===== src/rtl/mdu_pkg.sv =====
// Shared definitions for the multiply/divide unit and its issue control.
// Op select is one-hot, bit 0 = mul through bit 7 = remu.
package mdu_pkg;

  localparam int MDU_OP_W = 8;

  localparam int MDU_MUL    = 0;
  localparam int MDU_MULH   = 1;
  localparam int MDU_MULHU  = 2;
  localparam int MDU_MULHSU = 3;
  localparam int MDU_DIV    = 4;
  localparam int MDU_DIVU   = 5;
  localparam int MDU_REM    = 6;
  localparam int MDU_REMU   = 7;

  typedef enum logic [1:0] {
    IDLE,
    BUSY,
    DONE
  } state_t;

  function automatic logic is_onehot8(
    input logic [MDU_OP_W-1:0] op
  );
    return (op != '0) &&
           ((op & (op - 1'b1)) == '0);
  endfunction

endpackage


===== src/rtl/mdu_issue_ctrl_if.sv =====
// Request, result and MDU-side bundles of the issue controller.
// slave is the controller, master is the pipeline plus MDU around it.
interface mdu_issue_ctrl_if #(
  parameter int XLEN  = 64,
  parameter int TAG_W = 5
);
  import mdu_pkg::*;

  logic                in_valid;
  logic                in_ready;
  logic [MDU_OP_W-1:0] in_op;
  logic [XLEN-1:0]     in_src1;
  logic [XLEN-1:0]     in_src2;
  logic [TAG_W-1:0]    in_tag;

  logic                out_valid;
  logic                out_ready;
  logic [XLEN-1:0]     out_result;
  logic [TAG_W-1:0]    out_tag;
  logic                out_err;

  logic [MDU_OP_W-1:0] mdu_op;
  logic [XLEN-1:0]     mdu_src1;
  logic [XLEN-1:0]     mdu_src2;
  logic                mdu_flush;
  logic [XLEN-1:0]     mdu_result;
  logic                mdu_ready;

  modport slave (
    input  in_valid, in_op, in_src1,
    input  in_src2, in_tag, out_ready,
    input  mdu_result, mdu_ready,
    output in_ready, out_valid, out_result,
    output out_tag, out_err, mdu_op,
    output mdu_src1, mdu_src2, mdu_flush
  );

  modport master (
    output in_valid, in_op, in_src1,
    output in_src2, in_tag, out_ready,
    output mdu_result, mdu_ready,
    input  in_ready, out_valid, out_result,
    input  out_tag, out_err, mdu_op,
    input  mdu_src1, mdu_src2, mdu_flush
  );

endinterface


===== src/rtl/mdu_watchdog.sv =====
// BUSY-cycle counter for the MDU issue controller.
// expire pulses in the TIMEOUT-th enabled cycle; TIMEOUT=0 disables.
module mdu_watchdog #(
  parameter int TIMEOUT = 128
) (
  input  logic clock,
  input  logic reset,
  input  logic clr,
  input  logic en,
  output logic expire
);

  localparam int CW =
    (TIMEOUT > 1) ? $clog2(TIMEOUT + 1) : 1;
  localparam logic [CW-1:0] LIM = CW'(TIMEOUT);
  localparam logic [CW-1:0] LAST =
    (TIMEOUT > 0) ? CW'(TIMEOUT - 1) : '0;

  logic [CW-1:0] cnt;

  // count enabled cycles, saturating at TIMEOUT
  always_ff @(posedge clock or negedge reset) begin
    if (!reset) begin
      cnt <= '0;
    end else if (clr) begin
      cnt <= '0;
    end else if (en && cnt != LIM) begin
      cnt <= cnt + CW'(1);
    end
  end

  assign expire = (TIMEOUT != 0) && en &&
                  (cnt == LAST);

endmodule


===== src/rtl/mdu_issue_ctrl.sv =====
// Execute-stage issue control for the MDU: one op in flight,
// operands held until mdu_ready, result returned with its tag.
module mdu_issue_ctrl
  import mdu_pkg::*;
#(
  parameter int XLEN    = 64,
  parameter int TAG_W   = 5,
  parameter int TIMEOUT = 128
) (
  input  logic             clock,
  input  logic             reset,
  input  logic             flush,
  mdu_issue_ctrl_if.slave  io
);

  state_t              state;
  logic                in_ready_q;
  logic                out_valid_q;
  logic                out_err_q;
  logic                mdu_flush_q;
  logic [XLEN-1:0]     out_result_q;
  logic [TAG_W-1:0]    out_tag_q;
  logic [MDU_OP_W-1:0] mdu_op_q;
  logic [XLEN-1:0]     src1_q;
  logic [XLEN-1:0]     src2_q;
  logic                accept;
  logic                busy;
  logic                expire;

  assign accept = (state == IDLE) && in_ready_q &&
                  io.in_valid && !flush;
  assign busy   = (state == BUSY);

  mdu_watchdog #(
    .TIMEOUT (TIMEOUT)
  ) u_wdog (
    .clock  (clock),
    .reset  (reset),
    .clr    (accept),
    .en     (busy),
    .expire (expire)
  );

  // issue FSM with all outputs registered; flush wins over everything
  always_ff @(posedge clock or negedge reset) begin
    if (!reset) begin
      state        <= IDLE;
      in_ready_q   <= 1'b0;
      out_valid_q  <= 1'b0;
      out_err_q    <= 1'b0;
      mdu_flush_q  <= 1'b0;
      out_result_q <= '0;
      out_tag_q    <= '0;
      mdu_op_q     <= '0;
      src1_q       <= '0;
      src2_q       <= '0;
    end else begin
      mdu_flush_q <= 1'b0;
      if (flush) begin
        state        <= IDLE;
        in_ready_q   <= 1'b1;
        out_valid_q  <= 1'b0;
        out_err_q    <= 1'b0;
        out_result_q <= '0;
        mdu_op_q     <= '0;
        mdu_flush_q  <= busy;
      end else begin
        unique case (state)
          IDLE: begin
            if (accept) begin
              in_ready_q <= 1'b0;
              out_tag_q  <= io.in_tag;
              if (is_onehot8(io.in_op)) begin
                state    <= BUSY;
                mdu_op_q <= io.in_op;
                src1_q   <= io.in_src1;
                src2_q   <= io.in_src2;
              end else begin
                state        <= DONE;
                out_valid_q  <= 1'b1;
                out_err_q    <= 1'b1;
                out_result_q <= '0;
              end
            end else begin
              in_ready_q <= 1'b1;
            end
          end
          BUSY: begin
            if (io.mdu_ready) begin
              state        <= DONE;
              mdu_op_q     <= '0;
              out_valid_q  <= 1'b1;
              out_err_q    <= 1'b0;
              out_result_q <= io.mdu_result;
            end else if (expire) begin
              state        <= DONE;
              mdu_op_q     <= '0;
              mdu_flush_q  <= 1'b1;
              out_valid_q  <= 1'b1;
              out_err_q    <= 1'b1;
              out_result_q <= '0;
            end
          end
          DONE: begin
            if (io.out_ready) begin
              state       <= IDLE;
              out_valid_q <= 1'b0;
              in_ready_q  <= 1'b1;
            end
          end
          default: begin
            state <= IDLE;
          end
        endcase
      end
    end
  end

  assign io.in_ready   = in_ready_q;
  assign io.out_valid  = out_valid_q;
  assign io.out_result = out_result_q;
  assign io.out_tag    = out_tag_q;
  assign io.out_err    = out_err_q;
  assign io.mdu_op     = mdu_op_q;
  assign io.mdu_src1   = src1_q;
  assign io.mdu_src2   = src2_q;
  assign io.mdu_flush  = mdu_flush_q;

endmodule


===== src/flat_wrapper.sv =====
// flat-port wrapper written by rule: the top's interface ports become plain ports
module mdu_issue_ctrl_flat import mdu_pkg::*;
#(
  parameter int XLEN    = 64,
  parameter int TAG_W   = 5,
  parameter int TIMEOUT = 128
)
  (clock, reset, flush, io_in_valid, io_in_op, io_in_src1, io_in_src2, io_in_tag, io_out_ready, io_mdu_result, io_mdu_ready, io_in_ready, io_out_valid, io_out_result, io_out_tag, io_out_err, io_mdu_op, io_mdu_src1, io_mdu_src2, io_mdu_flush);
  mdu_issue_ctrl_if #(.XLEN(XLEN), .TAG_W(TAG_W)) io_i ();
  input  logic clock;
  input  logic reset;
  input  logic flush;
  input wire logic [$bits(io_i.in_valid)-1:0] io_in_valid;
  input wire logic [$bits(io_i.in_op)-1:0] io_in_op;
  input wire logic [$bits(io_i.in_src1)-1:0] io_in_src1;
  input wire logic [$bits(io_i.in_src2)-1:0] io_in_src2;
  input wire logic [$bits(io_i.in_tag)-1:0] io_in_tag;
  input wire logic [$bits(io_i.out_ready)-1:0] io_out_ready;
  input wire logic [$bits(io_i.mdu_result)-1:0] io_mdu_result;
  input wire logic [$bits(io_i.mdu_ready)-1:0] io_mdu_ready;
  output wire logic [$bits(io_i.in_ready)-1:0] io_in_ready;
  output wire logic [$bits(io_i.out_valid)-1:0] io_out_valid;
  output wire logic [$bits(io_i.out_result)-1:0] io_out_result;
  output wire logic [$bits(io_i.out_tag)-1:0] io_out_tag;
  output wire logic [$bits(io_i.out_err)-1:0] io_out_err;
  output wire logic [$bits(io_i.mdu_op)-1:0] io_mdu_op;
  output wire logic [$bits(io_i.mdu_src1)-1:0] io_mdu_src1;
  output wire logic [$bits(io_i.mdu_src2)-1:0] io_mdu_src2;
  output wire logic [$bits(io_i.mdu_flush)-1:0] io_mdu_flush;
  assign io_i.in_valid = io_in_valid;
  assign io_i.in_op = io_in_op;
  assign io_i.in_src1 = io_in_src1;
  assign io_i.in_src2 = io_in_src2;
  assign io_i.in_tag = io_in_tag;
  assign io_i.out_ready = io_out_ready;
  assign io_i.mdu_result = io_mdu_result;
  assign io_i.mdu_ready = io_mdu_ready;
  assign io_in_ready = io_i.in_ready;
  assign io_out_valid = io_i.out_valid;
  assign io_out_result = io_i.out_result;
  assign io_out_tag = io_i.out_tag;
  assign io_out_err = io_i.out_err;
  assign io_mdu_op = io_i.mdu_op;
  assign io_mdu_src1 = io_i.mdu_src1;
  assign io_mdu_src2 = io_i.mdu_src2;
  assign io_mdu_flush = io_i.mdu_flush;
  mdu_issue_ctrl #(.XLEN(XLEN), .TAG_W(TAG_W), .TIMEOUT(TIMEOUT)) u_core (.clock(clock), .reset(reset), .flush(flush), .io(io_i));
endmodule

===== config.mk =====
export PLATFORM = asap7
export DESIGN_NAME = mdu_issue_ctrl_flat
export DESIGN_NICKNAME = d
export VERILOG_FILES = /design/src/rtl/mdu_pkg.sv /design/src/rtl/mdu_issue_ctrl_if.sv /design/src/rtl/mdu_watchdog.sv /design/src/rtl/mdu_issue_ctrl.sv /design/src/flat_wrapper.sv
export SDC_FILE = /design/constraint.sdc
export NUM_CORES = 1
export LEC_CHECK = 0
export BUFFER_PORTS_ARGS = -buffer_cell BUFx4_ASAP7_75t_R
export CORE_MARGIN = 0.75
export CORE_UTILIZATION = 50
export CORNER = TC
export DETAILED_ROUTE_END_ITERATION = 8
export HOLD_SLACK_MARGIN = 5.0
export PLACE_DENSITY = 0.83
export SLEW_MARGIN = 20
export SYNTH_ARGS = -nofsm -noshare
export SYNTH_HDL_FRONTEND = slang
export SYNTH_SLANG_ARGS = --single-unit

===== constraint.sdc =====
# times in ps, capacitances in fF
create_clock -name clock -period 445 [get_ports clock]
set_clock_uncertainty 5 [all_clocks]
set_input_delay 111.25 -clock clock [delete_from_list [all_inputs] [get_ports clock]]
set_output_delay 111.25 -clock clock [all_outputs]
set_load 0.5 [all_outputs]

* Yosys cells after proc, flatten, opt, wreduce, memory -nomap -nowiden
Index checks and enable logic that the tools add are counted.
** Storage, ports and cells
- Register bits after elaboration :: 219
- Input port bits :: 211
- Word-level logic and storage cells :: 84
** Cells by class
- Add/sub/neg operators :: 2
- Equal/unequal tests :: 9
- Multiplexer cells :: 39
- Bitwise gates (word level) :: 2
- Reduce and logical (&&, ||, !) cells :: 21
** Operators by type and width (count)
- $mux 64 :: 5
- $pmux 64 s2 :: 1
- $mux 8 :: 7
- $pmux 8 s2 :: 1
- $mux 1 :: 15
- $mux 2 :: 6
- $reduce_and 4->1 :: 3
- $ne 3x3->1 const B :: 3
- $add 8x1->8 const B :: 1
- $and 8x8->8 :: 1
- $eq 8x7->1 const B :: 1
- $logic_not 8->1 :: 1
- $ne 8x8->1 const B :: 1
- $reduce_bool 8->1 :: 1
- $sub 8x1->8 const B :: 1
- $logic_and 1x1->1 :: 6
- $pmux 2 s3 :: 1
- $reduce_and 3->1 :: 2
- $reduce_bool 3->1 :: 2
- $reduce_and 5->1 :: 1
- $ne 4x4->1 const B :: 1
- $pmux 1 s2 :: 2
- $reduce_bool 4->1 :: 1
- $ne 3x2->1 const B :: 1
- other kinds (8) :: 8

* Logic depth before layout (Yosys ltp)
Gate-level depths: netlist of run 1.
- Depth in word-level cells :: 8
- Depth in mapped cells :: 9

* By module
From an unflattened synthesis of run 1, not the netlist that was laid out.
** Second synthesis, totals
- Cells, all modules :: 914
- Area total of the unflattened synthesis :: 139.152 µm²
** By module, submodules not included
- mdu_issue_ctrl :: times used 1, cells each 867, area each 132.547 µm², seq. area each 79.986 µm²
- mdu_watchdog :: times used 1, cells each 47, area each 6.605 µm², seq. area each 3.033 µm²

* Least setup slack after synthesis of run 1
Ideal clock, no wire load.
- Kind :: input -> register
- From :: input port io_in_op[1]
- To :: register u_core.src2_q[54] (netlist: u_core.io.mdu_src2[54])
- Library setup time :: 18.8 ps
- Data arrival time :: 335.4 ps
- Path slack :: 85.8 ps
- Stages on the path :: 8
- Buffers on the path :: 2
- Cells stage by stage :: OR3x1 OA21x2 OR4x1 AO31x2 BUFx3 BUFx3 NAND2x1 OA21x2
** On the way
- Longest elaborated chain between the ends :: 5
- Elaborated cells between the ends (all ways) :: 6
- Those cells by class :: add/sub: 1; bitwise: 1; reduce/logical: 4
** RTL lines
- from (decl) :: RTL line flat_wrapper.sv:14 : input wire logic [$bits(io_i.in_op)-1:0] io_in_op;
- $sub 8x1->8 :: RTL line mdu_pkg.sv:26 : ((op & (op - 1'b1)) == '0);
- $and 8x8->8 :: RTL line mdu_pkg.sv:26
- $logic_not 8->1 :: RTL line mdu_pkg.sv:26
- $logic_and 1x1->1 * :: RTL line mdu_pkg.sv:25 : return (op != '0) &&
- $reduce_and 4->1 (no line) *
- to (signal assigned) :: RTL line mdu_issue_ctrl.sv:77 : src2_q <= io.in_src2;
- to (decl) :: RTL line mdu_issue_ctrl.sv:25 : logic [XLEN-1:0] src2_q;
Every way passes the cells marked *; elsewhere a longest branch is shown, timed or not.
A chain may end at the register's enable or synchronous reset.

* Worst setup path in the final report of run 1
- From :: register u_core.state[0]
- To :: register u_core.src1_q[47] (netlist: u_core.io.mdu_src1[47])
** On the way
- Longest elaborated chain between the ends :: 5
** RTL lines
- from (decl) :: RTL line mdu_issue_ctrl.sv:16 : state_t state;
- from (signal assigned) :: RTL line mdu_issue_ctrl.sv:47 : state <= IDLE;
- from (signal assigned) :: RTL line mdu_issue_ctrl.sv:60 : state <= IDLE;
- from (signal assigned) :: RTL line mdu_issue_ctrl.sv:74 : state <= BUSY;
- $logic_not 2->1 * :: RTL line mdu_issue_ctrl.sv:30, mdu_issue_ctrl.sv:68
- $logic_and 1x1->1 (2 in a row) :: RTL line mdu_issue_ctrl.sv:30 : assign accept = (state == IDLE) && in_ready_q &&
- $logic_and 1x1->1 :: RTL line mdu_issue_ctrl.sv:31 : io.in_valid && !flush;
- $reduce_and 4->1 (no line) *
- to (signal assigned) :: RTL line mdu_issue_ctrl.sv:76 : src1_q <= io.in_src1;
- to (decl) :: RTL line mdu_issue_ctrl.sv:24 : logic [XLEN-1:0] src1_q;
Marked as above.

==> results.md, run 1 <==
- Layout Area Growth over Synthesis: 42.0%
- Area leader, netlist: DFFASRHQNx1
- Origin of the worst setup path: u_core.state[0]$_DFFE_PN0P_
- Mapped Cells: 894
- Register Area: 83.0 sq um
- Share of the synthesized area in the top cell type: approximately three fifths
- Total Power: 1.42 mW
- Net count, final: 1739
- Vias in the first global route: 10100
- Ant diodes: 0
- Clk buf depth: 3
- Port buffer count: 419
- Crit path required time: 516 ps
- CTS root buf: BUFx4
- DP HPWL: 2.64 mm
- Warnings from Yosys: 1
- Startpoint types: flop
- Sequential share of the synthesized area: 58.8%
- Wire length on M4: ~470 um
- Clock transition at path regs: about 16 ps
- Max Slew Vio Count: 0
- Share of layout cells above drive strength 1: between 40 and 50%
- Pre-CTS WS: 24.1 ps
- PwrDens: between 7000 and 8000 nW/um^2
- Total gr overflow: 0
- Final setup viols: 0
- Die height: about 18 um
- Full die area: 335 sq um
- Crit end category: flop
- Top post-synthesis cells by area: DFFASRHQNx1 (59%), OA21x2 (9.5%), NAND2x1 (8.4%), INVx1 (6.7%), AO22x2 (5.2%)
- RR Startpoint: u_core.state[0]$_DFFE_PN0P_
- Via/cell ratio: 6.23
- Synth cell types: 35
- Vias: around 10000
- Cell row count: between 60 and 70
- Synthesized area: 141 sq um
- Critical path peak fanout: between 60 and 70
- Later-pin clock latency in the skew report: 97 ps
- Rel. slew slack: about 30%
- Worst Max-Slew Pin Slew: 226 ps
- DR WL M3: 1.54 mm
- Core ar.: 281 sq um
- Final Cycle Share: 79.6%
- Worst min-delay path category: in2async
- WS Path Type: reg2reg
- Post-route minimum period: 354 ps
- Pre-antenna DRT Iters: 4
- #FFs+latches synth: 219
- Largest net degree at the start of global routing: 100
- Gr usage total: about an eighth
- DR WL/cell: ~2.0 um
- Routed Wire Length: 3.38 mm
- First-pass GRT wire length: 5.27 mm
- Number of CTS-inserted buffers: 26
- PnR worst setup slack: 90.6 ps
- FMAX: about 2800 MHz
- # DRC: 0
- Initial core utilization: 50.2%
- Syn Area/Cell: 0.158 sq um
- Setup TNS: 0 ps
- H-Tree Depth: 1
- Gpl congestion: 0.593
- Fillers: 1311
- Arrival @ worst endpoint: 425 ps
- Outcome: finished clean
- Highest Signal Layer: M5
- DRT iter0 DRCs: ~330
- Final ANT Viol Nets: 0
- I/O pin cnt: between 400 and 500
- DRT M2 WL: 1.07 mm
- Max VDD drop: 2.64 mV
- CTS Sinks: about 220
- Die width: 18.3 um
- Multi-input logic area: 43.4 sq um
- Final Hold Fails: 0
- TritonCTS clock tree: done
- RSZ-0062 raised after global routing: no
- Leakage: 179 nW
- Number of max-cap violations: 0
-- power by group --
part / switching (mW) / internal (mW) / total (mW)
registers: 0.0434 / 0.544 / 0.587
logic: 0.127 / 0.226 / 0.353
clock network: 0.201 / 0.282 / 0.482
-- state kept, by name (all words and copies together) (netlist names) --
register	cells
u_core.u_wdog.cnt	8
u_core.io.in_ready	1
u_core.io.mdu_op	8
u_core.io.mdu_src2	64
u_core.io.mdu_src1	64
u_core.io.out_result	64
u_core.state	2
u_core.io.out_err	1
u_core.io.out_tag	5
u_core.io.mdu_flush	1
u_core.io.out_valid	1
-- layout make-up --
cell class,count,share of cell area [%]
multi-input cells,412,21.7
clock inverters,1,0.0436
well taps,124,1.80
inverters,217,4.73
tie cells,219,4.78
flip-flops and latches,219,41.4
clock buffers,46,3.37
repair buffers,433,22.2
-- cell usage after synthesis, drive strengths merged --
cell and number:
AND2 9, AND3 8, AND4 2, AND5 1, AO21 11, AO211 1
AO22 73, AO31 2, AO32 1, AOI211 1, AOI221 1, BUF 45
DFFASRHQN 219, INV 217, MAJ 1, NAND2 138, NAND3 2, NOR2 4
OA21 131, OA211 1, OAI21 3, OR2 7, OR3 8, OR4 3
OR5 1, TIEHI 1, XNOR2 1, XOR2 2
-- logic make-up after synthesis --
kind of cell             count (synthesis)  synth area share (%)
AO/OA/AOI/OAI                          225                  18.6
adder cells (fa/ha/maj)                  1                0.0929
AND/OR/NAND/NOR                        183                  11.7
XOR/XNOR                                 3                 0.341
buffers and inverters                  262                  10.4
other                                    1                0.0310
flip-flops                             219                  58.8
-- final timing paths --
path                                                        end  slack [ps]  cells after the start
setup / recovery             u_core.io.mdu_src1[47]$_DFFE_PN0P_          91                      6
hold / removal               u_core.io.mdu_src1[17]$_DFFE_PN0P_          19                      2
setup reg to reg             u_core.io.mdu_src1[47]$_DFFE_PN0P_          91                      6
hold reg to reg                   u_core.io.out_err$_DFFE_PN0P_          57                      1
max in group asynchronous  u_core.io.out_result[34]$_DFFE_PN0P_         269                      3
min in group clock                u_core.io.out_err$_DFFE_PN0P_          35                      2
-- placed cells by master (no fill, tap or decap), types with 2 or more instances in the layout --
master	n
AO22x1	23
BUFx10	3
OR2x2	7
AND2x2	9
BUFx6f	9
AO22x2	50
OR4x1	3
BUFx2	12
NOR2x1	4
XOR2x2	2
AND3x1	7
AO31x2	2
INVx1	217
BUFx8	30
DFFASRHQNx1	219
NAND2x1	136
AND4x1	2
BUFx4	421
NAND3x1	2
AO21x1	11
OR3x1	8
BUFx3	4
NAND2x2	2
OAI21x1	3
OA21x2	131
TIEHIx1	219
-- metal layers --
metal	GRT usage [%]	vias to the layer above
M7	0	-
M6	0	0
M5	6.42	0
M4	5.36	300
M3	22.8	848
M2	25.8	5436
M1	-	3827
-- critical path, stage by stage (launching register included) --
cell	delay, ps
DFFASRHQNx1	84
NAND2x1	26
OR4x1	51
AO31x2	38
BUFx6f	44
NAND2x1	31
OA21x2	26
-- timing repair --
action / in CTS / in global routing
endpoints found under the setup margin: 0 / 0
endpoints found under the hold margin: 0 / 7
setup buffers: 0 / 0
hold buffers: 0 / 1
gates resized for setup: 0 / 0
-- stage by stage --
| step | area, sq um | util, % | hold slack [ps] | std cells |
|---|---|---|---|---|
| 4_1_cts | 201 | 71.3 | 6.01 | 1670 |
| 6_report | 201 | 71.4 | 18.7 | 1671 |
| 3_5_place_dp | 194 | 68.9 | 58.0 | 1623 |
| 3_3_place_gp | 194 | 68.9 | 57.4 | 1623 |
| 5_1_grt | 201 | 71.4 | 16.3 | 1671 |
| 2_1_floorplan | 151 | - | 54.7 | 1112 |
(Power assumes the default switching activity.)
==> run 2: changes to the inputs <==
ABC_AREA = 1   (was unset)
PLACE_DENSITY = 0.82   (was 0.83)
clock period = 360 ps   (was 445 ps; I/O delays follow)
==> run 2 against run 1 <==
- die area up 10%
- fmax is 4.7% higher
- worst hold slack got worse by 8.8 ps
- non-clock buffer count is 62 higher
- total power grew 10%
- global-route usage fell by 0.52 points
- synthesized cell count grew 28%
- sequential share of layout area decreased by 4.3 points
- final cell count is 19% higher
- sequential cell count unchanged
- register-to-register slack worse by 69 ps
- critical endpoint is now u_core.io.mdu_src1[0]$_DFFE_PN0P_
==> results.md, run 2 <==
- Hold_ws: 9.96 ps
- Critical path peak fanout: 58
- Core ar.: 310 sq um
- Port buffer count: approximately 420
- CTS resizes: 0
- Rel. slew slack: 62.7%
- Mapped Cells: roughly 1100
- Number of max-cap violations: 0
- R2r setup slk: 22 ps
- Pre-CTS WS: -28.1 ps
- Post-Layout Cell Count: just under 2000
- Warnings from Yosys: 1
- Largest net degree at the start of global routing: 59
- DP HPWL: 2.88 mm
- RSZ-0062 raised after global routing: no
- NetSw: 0.465 mW
- Setup TNS: 0 ps
- Die width: 19.2 um
- WS Path Type: reg2reg
- DR WL/cell: around 1.8 um
- Final ANT Viol Nets: 0
- Final setup viols: 0
- Die height: 19.2 um
- Max VDD drop: 2.87 mV
- CTS root buf: BUFx4
- Leakage: 197 nW
- Cell row count: 65
- Cells after DPL: 1919
- Syn Area/Cell: 0.138 sq um
- Ant diodes: 0
- Sequential share of the synthesized area: 52.9%
- Pre-antenna DRT Iters: 4
- PnR worst setup slack: 21.5 ps
- Clock transition at path regs: 17 ps
- # DRC: 0
- Arrival @ worst endpoint: 411 ps
- Internal: 1.11 mW
- Full die area: 369 sq um
- First-pass GRT wire length: 5.53 mm
- Gpl congestion: 0.590
- Synthesized area: about 160 sq um
- Startpoint types: flop
- Total gr overflow: 0
- Via/cell ratio: approximately 5.9
- Final core utilization: 72.3%
- #FFs+latches synth: 219
- H-Tree Depth: 1
- Top-count cell post-synth: INVx1
- PwrDens: between 7000 and 8000 nW/um^2
- Crit end category: flop
- Later-pin clock latency in the skew report: 98 ps
- Worst Max-Slew Pin Slew: 119 ps
- Logic pwr share: 24.5%
- Top cells by count, synth: INVx1 (357), DFFASRHQNx1 (219), NAND2x1 (219), OAI21x1 (209), BUFx3 (28)
- I/O pin cnt: 420
- Commonest non-fill, non-tap cell in the layout: BUFx4
- Share of layout cells above drive strength 1: 30.3%
- Max Slew Vio Count: 0
- Clk buf depth: 3
- Share of the synthesized area in the top cell type: 52.9%
- Crit path required time: approximately 430 ps
- Routed Wire Length: about 3.5 mm
- Setup bufs post-CTS: 0
- Most frequent cells in the layout: BUFx4 (421), INVx1 (357), NAND2x1 (219), DFFASRHQNx1 (219), TIEHIx1 (219)
- DRT iter0 DRCs: 286
- Post-route minimum period: 338 ps
- Top post-synthesis cells by area: DFFASRHQNx1 (53%), OAI21x1 (16%), NAND2x1 (12%), INVx1 (10%), BUFx3 (1.6%)
- Worst min-delay path category: in2reg
- Initial core utilization: a little over 50%
- Asr flop ratio synth: 100%
- Vias: about 12000
- Register share of total power: between 30 and 40%
- Vias in the first global route: 11300
- Net count, final: 2048
- Final Hold Fails: 0
- Synth cell types: 30
- Number of CTS-inserted buffers: 27
- FMAX: about 3000 MHz
- Outcome: finished clean
- CTS Sinks: 219
- TritonCTS clock tree: done
- Final Cycle Share: a little over nine tenths
- Layout Area Growth over Synthesis: 42.8%
- Gr usage total: between 10% and 20%
- Switch share: between 20 and 30%
- Ys flop type: DFFASRHQNx1
- Clock power frac: 42.1%
- Area leader, netlist: DFFASRHQNx1
-- run 2: cell count changes in the layout (fill, tap and decap cells not counted), sizes merged, moves of 7 or more --
cell	before	now
BUF	479	543
OA21	131	2
AOI21	0	8
NOR2	4	23
AND3	8	15
AO22	73	0
NAND3	2	13
OAI21	3	209
NAND2	138	220
INV	218	362
-- run 2: stage by stage --
stage	instance area, sq um	power, mW
after floorplan	166	0.735
after global placement	215	0.911
after detailed placement	215	0.916
after CTS	223	1.58
after global routing	224	1.63
final	224	1.57
-- run 2: layout make-up --
type	count	area [sq um]
clock buffer	48	7.71
fill	1503	85.9
inverter	360	15.8
multi-input combinational	515	53.2
tap	130	3.79
sequential	219	83.0
clock inverter	2	0.146
tie	219	9.58
timing repair buffer	495	50.8
-- run 2: critical path, stage by stage (launching register included) --
cell and delay [ps]:
DFFASRHQNx1 76, NAND2x2 19, NOR2x2 20, AND3x1 33, NAND2x1 14, BUFx6f 26, BUFx24 33, BUFx3 42
OAI21x1 12
-- run 2: power groups by stage --
stage / logic, mW / clock network [mW] / registers (mW)
after floorplan: 0.203 / 0 / 0.532
after detailed placement: 0.382 / 0 / 0.534
after CTS: 0.384 / 0.670 / 0.524
after global placement: 0.378 / 0 / 0.534
final: 0.385 / 0.662 / 0.524
after global routing: 0.406 / 0.693 / 0.526
-- run 2: timing repair --
action / in CTS / in global routing
setup endpoints to repair: 0 / 0
hold buffers: 3 / 16
endpoints found under the hold margin: 45 / 16
-- run 2: logic make-up after synthesis --
kind of cell    Yosys count  share of synthesized area, %
simple gates            282                          16.8
xor+xnor                  1                         0.102
compound gates          232                          17.0
other cells               1                        0.0279
buf+inv                 405                          13.2
flops                   219                          52.9
-- run 2: final timing paths --
| check | cells after the start | to | startpoint |
|---|---|---|---|
| min reg2reg | 1 | u_core.io.out_result[58]$_DFFE_PN0P_ | u_core.io.out_result[58]$_DFFE_PN0P_ |
| min | 3 | u_core.io.mdu_src2[19]$_DFFE_PN0P_ | io_in_src2[19] |
| max reg2reg | 8 | u_core.io.mdu_src1[0]$_DFFE_PN0P_ | u_core.state[1]$_DFFE_PN0P_ |
| max | 8 | u_core.io.mdu_src1[0]$_DFFE_PN0P_ | u_core.state[1]$_DFFE_PN0P_ |
| min in group asynchronous | 3 | u_core.io.mdu_src2[21]$_DFFE_PN0P_ | reset |
| max in group asynchronous | 4 | u_core.io.out_result[35]$_DFFE_PN0P_ | reset |
-- run 2: per-layer routing --
metal | wire [um] | track usage, % | vias up
M1 | - | - | 4477
M2 | 1100 | 24.2 | 6067
M3 | 1650 | 22.4 | 809
M4 | 479 | 5.35 | 301
M5 | 307 | 5.59 | 0
M6 | 0 | 0 | 0
M7 | 0 | 0 | -
==> run 3: changes to the inputs <==
--- a/config.mk
+++ b/config.mk
@@ -7,3 +7,2 @@
 export LEC_CHECK = 0
-export ABC_AREA = 1
 export BUFFER_PORTS_ARGS = -buffer_cell BUFx4_ASAP7_75t_R
@@ -14,3 +13,3 @@
 export HOLD_SLACK_MARGIN = 5.0
-export PLACE_DENSITY = 0.82
+export PLACE_DENSITY = 0.83
 export SLEW_MARGIN = 20
--- a/constraint.sdc
+++ b/constraint.sdc
@@ -5,2 +5,2 @@
 set_output_delay 90 -clock clock [all_outputs]
-set_load 0.5 [all_outputs]
+set_load 10 [all_outputs]
==> run 3 against run 2 <==
- register-to-register slack got worse by 10 ps
- sequential power rose by 38%
- cell area fell by 8.8%
- core utilization rose by 0.42 points
- first-iteration DRC count fell by 25%
- fmax fell by 3.0%
- clock-buffer cell count fell by 2
- die area fell by 9.2%
- combinational power rose by 90%
- global-route usage rose by 0.84 points
- sequential cell count did not move
- via count fell by 8.9%
- critical endpoint is now u_core.io.out_result[32]$_DFFE_PN0P_
- largest power group is now combinational cells
==> results.md, run 3 (synthesized netlist as in run 1, its figures left out) <==
- Outcome: finished clean
- First-pass GRT wire length: 5.38 mm
- Cells after DPL: approximately 1600
- Gr usage total: 12.4%
- I/O pin cnt: 420
- Post-route minimum period: 349 ps
- Rel. slew slack: 60.4%
- Commonest non-fill, non-tap cell in the layout: BUFx4
- Fillers: 1338
- RR Startpoint: u_core.u_wdog.cnt[3]$_DFFE_PN0P_
- Die width: 18.3 um
- Core ar.: between 200 and 300 sq um
- Clock transition at path regs: 15 ps
- Worst reg2reg path endpoint: u_core.io.out_result[32]$_DFFE_PN0P_
- Via/cell ratio: 6.26
- CTS resizes: 0
- Pre-antenna DRT Iters: 3
- Vias in the first global route: ~10000
- Final setup viols: 0
- CTS Sinks: 219
- Logic pwr share: 34.6%
- Final Hold Fails: 0
- Final Cell Area: 204 sq um
- Worst Hold End: u_core.io.out_err$_DFFE_PN0P_
- DP HPWL: 2.73 mm
- Crit path required time: ~440 ps
- Worst Max-Slew Pin Slew: 127 ps
- Crit end category: flop
- Most frequent cells in the layout: BUFx4 (421), DFFASRHQNx1 (219), TIEHIx1 (219), INVx1 (217), NAND2x1 (136)
- Final ANT Viol Nets: 0
- Ant diodes: 0
- Number of max-cap violations: 0
- TritonCTS clock tree: done
- Clk buf depth: 3
- FMAX: 2870 MHz
- Worst hold path startpoint: io_mdu_ready
- Later-pin clock latency in the skew report: around 98 ps
- Port buffer count: 419
- NetSw: ~0.75 mW
- Initial core utilization: 50.2%
- Internal: 1.36 mW
- Largest net degree at the start of global routing: 65
- DRT iter0 DRCs: 215
- Max VDD drop: between 3 and 4 mV
- PwrDens: 10300 nW/um^2
- Total gr overflow: 0
- Setup TNS: 0 ps
- Layout Area Growth over Synthesis: 44.7%
- Switch share: 35.5%
- CTS root buf: BUFx4
- FF-to-FF path depth: 7
- Post-Layout Cell Count: 1696
- Routed Wire Length: 3.47 mm
- Register share of total power: 34.3%
- Arrival @ worst endpoint: ~430 ps
- # DRC: 0
- DR WL/cell: 2.05 um
- Full die area: between 300 and 400 sq um
- Critical path peak fanout: 30
- Number of CTS-inserted buffers: 26
- RSZ-0062 raised after global routing: no
- R2r setup slk: 11 ps
- Final Cycle Share: 96.9%
- DP Area: slightly below 200 sq um
- Gpl congestion: a little over 0.6
- Worst min-delay path category: in2reg
- Die height: 18.3 um
- Hold_ws: 12.1 ps
- Final core utilization: 72.7%
- Leakage: 188 nW
- WS Path Type: reg2reg
- Min-Delay Path Depth: 2
- Vias: about 11000
- Wire length on M4: 494 um
- Cell row count: 62
- Max Slew Vio Count: 0
- Clock power frac: 31.1%
- Net count, final: 1764
- Startpoint types: flop
- H-Tree Depth: 1
- DR WL M3: approximately 1.6 mm
- Share of layout cells above drive strength 1: 45.4%
- DRT M2 WL: 1.06 mm
[run 3: cell count changes in the layout (fill, tap and decap cells not counted), moves of 15 or more]
cell     before  now
OAI21x1     209    3
INVx1       357  217
OA21x2        2  131
NAND2x1     219  136
AO22x2        0   50
BUFx3        42   13
AO22x1        0   23
BUFx2        25    6
NOR2x1       19    4
[run 3: routing by layer]
| metal | share of wire [%] | GRT usage (%) |
|---|---|---|
| M7 | 0 | 0 |
| M6 | 0 | 0 |
| M5 | 8.4 | 6.05 |
| M4 | 14 | 5.92 |
| M3 | 47 | 24.2 |
| M2 | 31 | 25.6 |
[run 3: area by class of cell]
| type | count | area (sq um) | share of cell area (%) |
|---|---|---|---|
| repair buffers | 458 | 47.6 | 23.3 |
| clock buffers | 46 | 7.57 | 3.70 |
| inverters | 217 | 9.49 | 4.64 |
| tie cells | 219 | 9.58 | 4.69 |
| multi-input cells | 412 | 43.4 | 21.2 |
| well taps | 124 | 3.62 | 1.77 |
| clock inverters | 1 | 0.102 | 0.0499 |
| flip-flops and latches | 219 | 83.0 | 40.6 |
[run 3: power groups by stage]
| stage | logic [mW] | clock network (mW) | registers, mW |
|---|---|---|---|
| after floorplan | 0.504 | 0 | 0.732 |
| after global placement | 0.725 | 0 | 0.737 |
| after detailed placement | 0.730 | 0 | 0.738 |
| after CTS | 0.732 | 0.661 | 0.725 |
| after global routing | 0.753 | 0.684 | 0.729 |
| final | 0.731 | 0.656 | 0.725 |
[run 3: repair_timing]
item | 4_1_cts | 5_1_grt
hold buffers | 1 | 1
setup buffers | 0 | 0
hold endpoints to repair | 55 | 2
endpoints found under the setup margin | 0 | 0
[run 3: how the worst max path moves through the flow]
| stage | slack [ps] | depth (start not counted) | to | startpoint |
|---|---|---|---|---|
| 2_1_floorplan | 22 | 8 | u_core.io.mdu_src2[54]$_DFFE_PN0P_ | io_in_op[1] |
| 5_1_grt | 14 | 7 | u_core.io.out_result[5]$_DFFE_PN0P_ | u_core.u_wdog.cnt[3]$_DFFE_PN0P_ |
| 6_report | 11 | 7 | u_core.io.out_result[32]$_DFFE_PN0P_ | u_core.u_wdog.cnt[3]$_DFFE_PN0P_ |
| 3_3_place_gp | -14 | 9 | u_core.io.mdu_src1[62]$_DFFE_PN0P_ | io_in_op[1] |
| 4_1_cts | 26 | 7 | u_core.io.out_result[2]$_DFFE_PN0P_ | u_core.u_wdog.cnt[3]$_DFFE_PN0P_ |
| 3_5_place_dp | -17 | 9 | u_core.io.mdu_src1[56]$_DFFE_PN0P_ | io_in_op[1] |
[run 3: critical path: stages (launching register included)]
cell and delay, ps:
DFFASRHQNx1 73, OR5x1 56, OR4x1 52, NAND2x2 25, AND3x4 34, NAND2x2 13, BUFx6f 25, AO22x2 41
[run 3: per-stage QoR]
stage / worst slack (ps) / power, mW
floorplan: 22.0 / 1.24
global placement: -14.0 / 1.46
detailed placement: -16.8 / 1.47
CTS: 26.2 / 2.12
global route: 14.0 / 2.17
finish: 11.1 / 2.11
